**config.mk**
```make
export PLATFORM = ihp-sg13g2
export DESIGN_NAME = mct_scheduler
export DESIGN_NICKNAME = d
export VERILOG_FILES = /design/src/rtl/seq_pkg.sv /design/src/rtl/tp_ring.sv /design/src/rtl/mct_scheduler.sv
export SDC_FILE = /design/constraint.sdc
export NUM_CORES = 1
export LEC_CHECK = 0
export ABC_AREA = 1
export BUFFER_PORTS_ARGS = -buffer_cell sg13g2_buf_2
export CAP_MARGIN = 10
export CORE_ASPECT_RATIO = 1.25
export CORE_UTILIZATION = 58
export DETAILED_ROUTE_END_ITERATION = 8
export GPL_ROUTABILITY_DRIVEN = 0
export PLACE_DENSITY = 0.95
export SYNTH_ARGS = -nofsm -noshare
export SYNTH_HDL_FRONTEND = slang
export SYNTH_SLANG_ARGS = --single-unit
```
**constraint.sdc**
```tcl
create_clock -name clk -period 2.1 [get_ports clk]
set_input_delay 0.315 -clock clk [delete_from_list [all_inputs] [get_ports clk]]
set_output_delay 0.315 -clock clk [all_outputs]
set_load 0.1 [all_outputs]
```
**src/rtl/seq_pkg.sv**
```systemverilog
// Shared types and default constants for the MCT scheduler and its timing ring.
// Owner encoding is visible on the scheduler's owner port.
package seq_pkg;

    typedef enum logic [1:0] {
        OWN_IDLE  = 2'd0,
        OWN_INSTR = 2'd1,
        OWN_CINC  = 2'd2,
        OWN_INT   = 2'd3
    } owner_t;

    localparam int NUM_TP_DEFAULT    = 10;
    localparam int MAX_STEAL_DEFAULT = 2;
    localparam int MCT_CNT_W_DEFAULT = 16;

    // MCTs still owed after the first one; a length of 0 behaves as 1.
    function automatic logic [1:0] first_remaining(input logic [1:0] mcts);
        return (mcts == 2'd0) ? 2'd0 : mcts - 2'd1;
    endfunction

endpackage

```
**src/rtl/tp_ring.sv**
```systemverilog
// Timing-pulse ring: phase counter, wrap strobe and run-gated one-hot tp decode.
// The phase is forced to 0 whenever the ring is not enabled.
module tp_ring
    import seq_pkg::*;
#(
    parameter  int NUM_TP = NUM_TP_DEFAULT,
    localparam int PH_W   = $clog2(NUM_TP)
) (
    input  logic              clk,
    input  logic              reset,
    input  logic              en,
    output logic [PH_W-1:0]   phase,
    output logic              wrap,
    output logic [NUM_TP-1:0] tp
);

    logic [PH_W-1:0] phase_q;
    logic [PH_W-1:0] phase_d;

    assign wrap  = en && (phase_q == PH_W'(NUM_TP - 1));
    assign phase = phase_q;

    always_comb begin
        phase_d = phase_q + PH_W'(1);
        if (!en || wrap) begin
            phase_d = '0;
        end
    end

    always_ff @(negedge clk) begin
        if (reset) begin
            phase_q <= '0;
        end else begin
            phase_q <= phase_d;
        end
    end

    for (genvar gi = 0; gi < NUM_TP; gi++) begin : g_tp
        assign tp[gi] = en && (phase_q == PH_W'(gi));
    end

endmodule

```
**src/rtl/mct_scheduler.sv**
```systemverilog
// MCT scheduler: arbitrates ownership of each memory cycle between cinc, interrupt and
// instructions, with run/halt control. Optional single-step port under SEQ_STEP_EN.
module mct_scheduler
    import seq_pkg::*;
#(
    parameter int NUM_TP    = NUM_TP_DEFAULT,
    parameter int MAX_STEAL = MAX_STEAL_DEFAULT,
    parameter int MCT_CNT_W = MCT_CNT_W_DEFAULT
) (
    input  logic                 clk,
    input  logic                 reset,
    input  logic                 run,
`ifdef SEQ_STEP_EN
    input  logic                 step,
`endif
    input  logic                 cinc_req,
    output logic                 cinc_gnt,
    input  logic                 int_req,
    input  logic                 int_en,
    output logic                 int_gnt,
    input  logic                 instr_req,
    input  logic [1:0]           instr_mcts,
    output logic                 instr_gnt,
    output logic                 instr_done,
    output logic [NUM_TP-1:0]    tp,
    output owner_t               owner,
    output logic [MCT_CNT_W-1:0] mct_cnt
);

    localparam int PH_W = $clog2(NUM_TP);
    localparam int ST_W = $clog2(MAX_STEAL + 1);

    logic step_w;
`ifdef SEQ_STEP_EN
    assign step_w = step;
`else
    assign step_w = 1'b0;
`endif

    logic                 running_q, running_d;
    logic                 step_mode_q, step_mode_d;
    owner_t               owner_q, owner_d;
    logic [1:0]           remaining_q, remaining_d;
    logic [ST_W-1:0]      steal_q, steal_d;
    logic [MCT_CNT_W-1:0] mct_cnt_q, mct_cnt_d;
    logic                 cinc_gnt_q, cinc_gnt_d;
    logic                 int_gnt_q, int_gnt_d;
    logic                 instr_gnt_q, instr_gnt_d;
    logic                 instr_done_q, instr_done_d;

    logic [PH_W-1:0] phase;
    logic            wrap;
    owner_t          next_owner;
    logic            instr_starved;
    logic            start;
    logic            keep;

    tp_ring #(.NUM_TP(NUM_TP)) u_ring (
        .clk   (clk),
        .reset (reset),
        .en    (running_q),
        .phase (phase),
        .wrap  (wrap),
        .tp    (tp)
    );

    always_comb begin
        running_d    = running_q;
        step_mode_d  = step_mode_q;
        owner_d      = owner_q;
        remaining_d  = remaining_q;
        steal_d      = steal_q;
        mct_cnt_d    = mct_cnt_q;
        cinc_gnt_d   = 1'b0;
        int_gnt_d    = 1'b0;
        instr_gnt_d  = 1'b0;

        // An instruction in flight reclaims the memory once cinc has stolen MAX_STEAL MCTs.
        instr_starved = (remaining_q != 2'd0) && (steal_q == ST_W'(MAX_STEAL));
        if (cinc_req && !instr_starved)  next_owner = OWN_CINC;
        else if (remaining_q != 2'd0)    next_owner = OWN_INSTR;
        else if (int_req && int_en)      next_owner = OWN_INT;
        else if (instr_req)              next_owner = OWN_INSTR;
        else                             next_owner = OWN_IDLE;

        start = !running_q && (run || step_w);
        keep  = run && !step_mode_q;

        instr_done_d = running_q && (phase == PH_W'(NUM_TP - 2))
                       && (owner_q == OWN_INSTR) && (remaining_q == 2'd0);

        if (wrap) begin
            mct_cnt_d = mct_cnt_q + MCT_CNT_W'(1);
            if (!keep) begin
                running_d   = 1'b0;
                step_mode_d = 1'b0;
                owner_d     = OWN_IDLE;
            end
        end

        if ((wrap && keep) || start) begin
            running_d = 1'b1;
            if (start) begin
                step_mode_d = step_w;
            end
            owner_d = next_owner;
            case (next_owner)
                OWN_CINC: begin
                    cinc_gnt_d = 1'b1;
                    steal_d    = (remaining_q != 2'd0) ? steal_q + ST_W'(1) : '0;
                end
                OWN_INSTR: begin
                    steal_d = '0;
                    if (remaining_q != 2'd0) begin
                        remaining_d = remaining_q - 2'd1;
                    end else begin
                        remaining_d = first_remaining(instr_mcts);
                        instr_gnt_d = 1'b1;
                    end
                end
                OWN_INT: begin
                    int_gnt_d = 1'b1;
                    steal_d   = '0;
                end
                default: steal_d = '0;
            endcase
        end
    end

    always_ff @(negedge clk) begin
        if (reset) begin
            running_q    <= 1'b0;
            step_mode_q  <= 1'b0;
            owner_q      <= OWN_IDLE;
            remaining_q  <= 2'd0;
            steal_q      <= '0;
            mct_cnt_q    <= '0;
            cinc_gnt_q   <= 1'b0;
            int_gnt_q    <= 1'b0;
            instr_gnt_q  <= 1'b0;
            instr_done_q <= 1'b0;
        end else begin
            running_q    <= running_d;
            step_mode_q  <= step_mode_d;
            owner_q      <= owner_d;
            remaining_q  <= remaining_d;
            steal_q      <= steal_d;
            mct_cnt_q    <= mct_cnt_d;
            cinc_gnt_q   <= cinc_gnt_d;
            int_gnt_q    <= int_gnt_d;
            instr_gnt_q  <= instr_gnt_d;
            instr_done_q <= instr_done_d;
        end
    end

    assign cinc_gnt   = cinc_gnt_q;
    assign int_gnt    = int_gnt_q;
    assign instr_gnt  = instr_gnt_q;
    assign instr_done = instr_done_q;
    assign owner      = owner_q;
    assign mct_cnt    = mct_cnt_q;

endmodule

```
==> impl_summary.md, run 1 <==
Logic synthesis
The largest total area in the synthesized netlist belongs to dfrbpq_1. The fraction of synthesized cell area in xor and xnor cells is 0%. For this run, the number of Yosys warnings is 1.

The dominant combinational cell family by area after synthesis is simple AND/OR/NAND/NOR gates. Summing the areas of all compound-gate instances in the mapped netlist gives 6.219% of the synthesized area. By area the synthesized netlist is led by dfrbpq_1 54%, nor3_1 7.5%, nor2_1 7.2%. The synthesized design contains 32 register bits. The synthesized netlist devotes 32.28% of its cell area to simple gates. Summing every instance area after synthesis gives 2918 um^2. The proportion of netlist area held by the largest area contributor is 53.73%. The mean cell area of the mapped netlist is 14.59 um^2. Of the post-synthesis cell area, the part taken by muxes is 0%.

The sequential area share after synthesis is 53.73%. The netlist uses 22 different library cells. The synthesized netlist cell count is 200.

Global routing
Summed over all layers, the global routing overflow is 0. The first global-routing pass estimated 13.53 mm of wire. The number of global-route vias before repair is 1,874. The largest net degree at the start of global routing is 9. The initial antenna violation count is 0.

Global routing used 11.75% of the available tracks.

Hold path
The worst hold path passes through 2 cells. The endpoint of the worst hold-timing path is mct_cnt[10]. The class of the tightest hold or removal check is reg -> reg. The startpoint identified for the worst hold timing path is mct_cnt[10].

Worst setup path
The critical path goes through nand2_2, nor2_2, nand2_2, nor2_2, buf_16. Measured in cells, the most critical reg-to-reg path has a length of 11. The cell family contributing the most delay on the critical path is simple AND/OR/NAND/NOR gates. The kind of start point of the critical path is a register. The setup path with the least slack is of type reg -> out. The largest incremental delay on the critical path is 250 ps.

At the worst endpoint, the required time is 1780 ps. The combined buffer and inverter count along the critical path is 1. The worst setup path is captured at a primary output. In this run the register-to-register setup slack is 70 ps.

The largest individual stage delay along the critical path comes from the cell dfrbpq_2. STA puts the critical path data arrival time at 2070 ps. The largest fanout on the critical path is 5. The start of the worst register-to-register path is u_ring.phase[1]. The worst reg2reg path endpoint is mct_cnt[7].

Die
The y dimension of the die is 114.3 um. 41 I/O pins were placed. In this run the standard cell core region covers 4754 um^2.

The die is 98.44 um wide. The initial cell density of the core is 61.37%. The area of the die is 11,250 um^2. The initialized floorplan defines 20 standard-cell rows.

The tap cell count is 0.

Layout
Compared with the post-synthesis result, the final layout area differs by 48.63%. The library cell used most frequently in the layout, excluding fill and tap cells, is inv_1. The number of antenna diodes in the final layout is 0. The top cell types in the final layout, fill and taps aside, are 57 x inv_1, 34 x buf_2, 32 x tiehi. The ratio of cells with drive above 1 in the final layout is 26.87%.

The count of placed standard cells in the final layout, fillers left out is 335. The core utilization of the finished layout is 91.22%. At the end of the flow, the number of nets in the layout was 346.

Detailed routing
For this run, design rule violations remaining after detail routing come to 0. The via count is 2,217. The first-pass iteration count of the detailed router is 5.

For this block, the routed nets add up to 11.12 mm of wire. Once detail routing completed, the nets flagged for antenna violations numbered 0. After detailed routing, the number of vias per cell comes to 6.618. The detailed router finished its first iteration with 334 violations.

Dividing the detail-routed wire length by the instance count gives 33.19 um.

Clock network
The clock insertion delay at the later pin of the skew report is 240 ps. The clock tree from TritonCTS is built. The clock tree buffer depth is 2.

For this design, the CTS-stage hold fixing added 0 buffers. The CTS sink count is 32. The clock-pin slew of the registers on the worst-case setup and hold paths is 50 ps. The maximum level of the CTS H-tree is 3. The number of CTS-inserted buffers is 9. The tree is rooted in a buf_4.

STA
The smallest hold slack is 330.8 ps. The number of pins with negative max-slew slack in the final report is 0. The total count of hold-check failures in the final report came to 0.

After layout, the worst setup slack is -282.4 ps. The number of max-fanout violations in the final report was 0. The worst pin sits at a relative slew slack of 85.16%. The total of endpoints with negative setup slack in the final report is 14. For the final database, setup skew stands at 34.79 ps. At the pin with the least slew margin, the transition time is 372.0 ps.

Setup repair after global routing could not meet its margin everywhere.

Power
The share of total power dissipated in sequential elements is 57.3%. Power comes to 1480 uW. The clock network power share is 34.9%. The static power due to leakage is 0.06872 uW. The total power per unit cell area is 341.4 nW/um^2. The internal power summed over all cells is 1076 uW.

The fraction of power consumed by combinational cells is 7.8%. Of the total power, the share spent switching nets is 27.31%. The net switching component of the power is 404.4 uW. The worst vdd rail ir drop is 6.708 mV.

Placement
The number of input and output port buffers inserted is 40. Before CTS, the worst setup slack after placement is -38.36 ps. The number of placed cells counting well taps is 276.

The wire-length estimate of the detail-placed layout is 4.422 mm.

Status
The checks that failed: negative setup slack. The run finished, with violations left.

Run
The number of max-cap violations is 0.
kinds of logic after synthesis:
family,count (synthesis)
buf+inv,36
flops,32
compound gates,20
other cells,1
simple gates,111
Yosys cell counts, drive strengths merged:
master  instances
dfrbpq         32
inv            31
nor2           31
nand2          26
nor3           24
a21oi          15
nand3          13
nor2b           8
buf             5
o21ai           5
nand2b          4
and3            2
nand4           2
and2            1
tiehi           1
per-layer routing:
metal	track usage (%)	vias to the layer above	wire [um]
Metal3	15.00	265	4034
Metal5	0	-	90
Metal1	-	903	-
Metal4	2.246	17	2156
Metal2	32.43	1032	4836
repair_timing:
item,in CTS,in global routing
gates resized for setup,28,10
setup endpoints to repair,10,15
setup buffers,12,7
endpoints found under the hold margin,0,0
pin swaps,9,7
worst register-to-register path, stage delays in order, from the launching register on:
cell	delay [ps]
dfrbpq_2	240
inv_4	40
nand3_1	110
buf_4	120
nor2b_2	110
buf_1	110
buf_1	100
buf_1	180
nand3_1	370
inv_1	210
nor2_1	100
nor3_1	160
worst max path at each step:
stage / start / to / slack [ps] / cells past startpoint
global placement: run / remaining_q[1] / 10 / 8
finish: u_ring.phase[1] / tp[7] / -280 / 5
CTS: u_ring.phase[1] / tp[7] / -200 / 5
detailed placement: run / remaining_q[1] / -40 / 8
floorplan: u_ring.phase[1] / tp[1] / -240 / 3
global route: u_ring.phase[0] / tp[7] / -340 / 5
sequential cells by signal, indices dropped and copies added, names as in the netlist:
register      flops
cinc_gnt          1
instr_done        1
instr_gnt         1
int_gnt           1
mct_cnt          16
owner             2
remaining_q       2
running_q         1
steal_q           2
step_mode_q       1
u_ring.phase      4
layout make-up:
cell class                 count  area, um^2
tie                           32       232.2
clock buffer                   9       130.6
clock inverter                32       174.2
timing repair buffer          69       838.3
fill                         118       417.3
inverter                      30       190.5
sequential                    32        1577
multi-input combinational    131        1194
power by group through the flow:
stage | clock [uW] | sequential, uW | combinational (uW)
3_5_place_dp | 66.9 | 854 | 82.3
4_1_cts | 451 | 848 | 94.5
3_3_place_gp | 66.9 | 853 | 80.5
2_1_floorplan | 66.9 | 867 | 46.6
5_1_grt | 553 | 848 | 120
6_report | 517 | 848 | 116
stage by stage:
step	area, um^2	TNS [ps]
after floorplan	3190	-1516
after global placement	3689	0
after detailed placement	3689	-116.4
after CTS	4231	-1366
after global routing	4336	-2835
final	4336	-2351
No activity file was read; power rests on OpenSTA's default activity.
==> inputs of run 2 (changes only) <==
--- a/config.mk
+++ b/config.mk
@@ -9,7 +9,8 @@
 export BUFFER_PORTS_ARGS = -buffer_cell sg13g2_buf_2
 export CAP_MARGIN = 10
 export CORE_ASPECT_RATIO = 1.25
-export CORE_UTILIZATION = 58
+export CORE_UTILIZATION = 59
+export CTS_BUF_LIST = sg13g2_buf_8
 export DETAILED_ROUTE_END_ITERATION = 8
 export GPL_ROUTABILITY_DRIVEN = 0
 export PLACE_DENSITY = 0.95
==> impl_summary.md, run 2 (synthesis results as in run 1) <==
Status
The run finished, with violations left. The checks that failed: negative setup slack.

Detailed routing
The violation count after the first detailed-route iteration is 282. The number of nets still failing antenna checks after routing is 0. The aggregate routed wire length is 10.82 mm. Across all layers, the routed design uses 2,219 vias. The first detailed-routing pass ran for 5 iterations.

The wire length per cell is 31.81 um. After detailed routing, the number of remaining DRC violations is 0. Using the TritonRoute via totals, the vias-per-cell ratio works out to 6.526.

Layout
In the final layout, the share of cells above drive strength 1 is 25.59%. In the final layout, flip-flops and latches occupy 1577 um^2. The final layout contains 351 nets. After routing the design area is 4400 um^2. Fill cells in the final layout number 108. In the layout the commonest cells are 57 x inv_1, 32 x tiehi, 32 x buf_2. The multi-input combinational cells in the finished layout cover a total of 1194 um^2. The core utilization of the finished layout is 93.27%.

The final antenna diode count is 0. The area added between synthesis and finish is 50.81%. The finished layout holds 340 standard cells, fillers aside. The commonest non-fill, non-tap cell in the layout is inv_1.

The register with the most flip-flops in the layout has 16 of them.

Die
The number of I/O pins is 41. The count of standard-cell rows is 20. Across the placement rows, the number of tap cells is 0.

The initial cell density of the core is 61.85%. The area of the die is 11,120 um^2. The floorplan core area is 4717 um^2. The width of the die is 97.90 um. Measured along the y axis, the die boundary spans 113.6 um.

Global routing
The number of global-route vias before repair is 1,940. After global routing the overflow that remains totals 0. Entering global routing, the biggest net connects 9 pins.

Global routing used 12.61% of the available tracks across all layers. The initial antenna violation count was 0. The first global-routing pass estimated 14.31 mm of wire.

STA
The total count of hold-check failures in the final report came to 0. In the final timing run, aggregate negative setup slack is -1564 ps. Headroom to the max-slew limit came out at 85.94%. For the pin with the worst max-slew slack, the measured transition is 352.6 ps. Setup repair after global routing could not meet its margin everywhere. Setup violations remaining at the end of the flow were counted as 10. The number of max-fanout violations in the final report is 0. Between clock sinks in the finished design, the worst skew comes to 32.97 ps. Once routing completed, OpenROAD measured the worst setup slack at -189.2 ps. The number of pins with negative max-slew slack in the final report is 0.

Clock network
The clock-pin slew of the registers on the worst-case setup and hold paths is 40 ps. The number of CTS-inserted buffers is 9. The clock insertion delay at the later pin of the skew report is 230 ps. The maximum level of the CTS H-tree is 3.

The clock drives 32 sinks. TritonCTS built the clock tree. The cts-stage hold buffer count is 0. The clock tree buffer depth is 2. The cell sitting at the root of the clock tree is a buf_8.

Worst setup path
The start of the worst register-to-register path is u_ring.phase[2]. The required time of the critical path is 1780 ps. The worst reg2reg path endpoint is mct_cnt[13].

The category of the critical setup timing path is reg -> out. The worst setup path is captured at a primary output. The worst setup path is launched from a register. The reg2reg setup slack is 200 ps. The critical path data arrival time is 1970 ps. The length in cells of the worst reg-to-reg path is 10. Along the worst path, the maximum fanout reaches 4.

Power
The worst vdd rail ir drop is 4.064 mV. The static power due to leakage is 0.06449 uW. The total design power is 1647 uW.

Dividing total power by cell area gives a power density of 374.3 nW/um^2.

Placement
After detailed placement, the design holds a cell count of 273. In this run the cell area measured after placement is 3645 um^2. The sum of net half-perimeters after detailed placement is 4.596 mm.

During placement, the flow inserted port buffers numbering 40.

Hold path
Along the worst hold path, the cell count comes to 2. The endpoint of the worst hold-timing path is mct_cnt[8]. The startpoint identified for the worst hold timing path is mct_cnt[8]. The class of the tightest hold or removal check is reg -> reg.

Run
The number of max-cap violations is 0.
## run 2: cell types whose count changed in the layout (fill, tap and decap cells not counted)
cell    delta
inv_2      +1
buf_1      +8
buf_2      -2
buf_16     -1
buf_4      -8
inv_4      -1
buf_8      +8
## run 2: cell type report
type                       count  share of cell area (%)
sequential                    32                   35.83
tie                           32                   5.278
clock inverter                32                   3.959
timing repair buffer          74                   18.72
clock buffer                   9                   4.825
multi-input combinational    131                   27.13
inverter                      30                   4.247
## run 2: routing by layer
layer / vias up / track usage, % / wire, um
Metal1: 917 / - / -
Metal2: 1005 / 37.09 / 4969
Metal3: 291 / 14.46 / 3592
Metal4: 6 / 2.451 / 2236
Metal5: - / 0 / 18
## run 2: worst max path at each step
stage,startpoint,to,slack (ps)
6_report,u_ring.phase[2],tp[3],-190
5_1_grt,u_ring.phase[2],tp[9],-230
4_1_cts,u_ring.phase[1],tp[9],-110
3_5_place_dp,run,remaining_q[0],-50
3_3_place_gp,run,remaining_q[1],10
2_1_floorplan,u_ring.phase[1],tp[1],-240
## run 2: timing repair
item                       in CTS  in global routing
pin swaps                       9                  5
setup buffers                  20                  7
resized for setup              28                  5
setup endpoints to repair      10                 14
## run 2: report_power, final
part,total [uW],switching [uW],internal [uW]
clock network,688,324,364
logic,110,81.6,28.8
registers,849,8.51,840
total,1650,414,1230
## run 2: critical path: stages (launching register included)
cell and delay (ps):
dfrbpq_2 210, inv_4 40, nand2_2 90, buf_1 100, nor3_2 120, buf_8 140
## run 2: per-stage QoR
stage	setup WS, ps	hold slack, ps
3_3_place_gp	13.51	274.2
6_report	-189.2	323.3
5_1_grt	-233.2	328.3
3_5_place_dp	-54.31	284.2
2_1_floorplan	-244.4	261.1
4_1_cts	-114.6	290.7
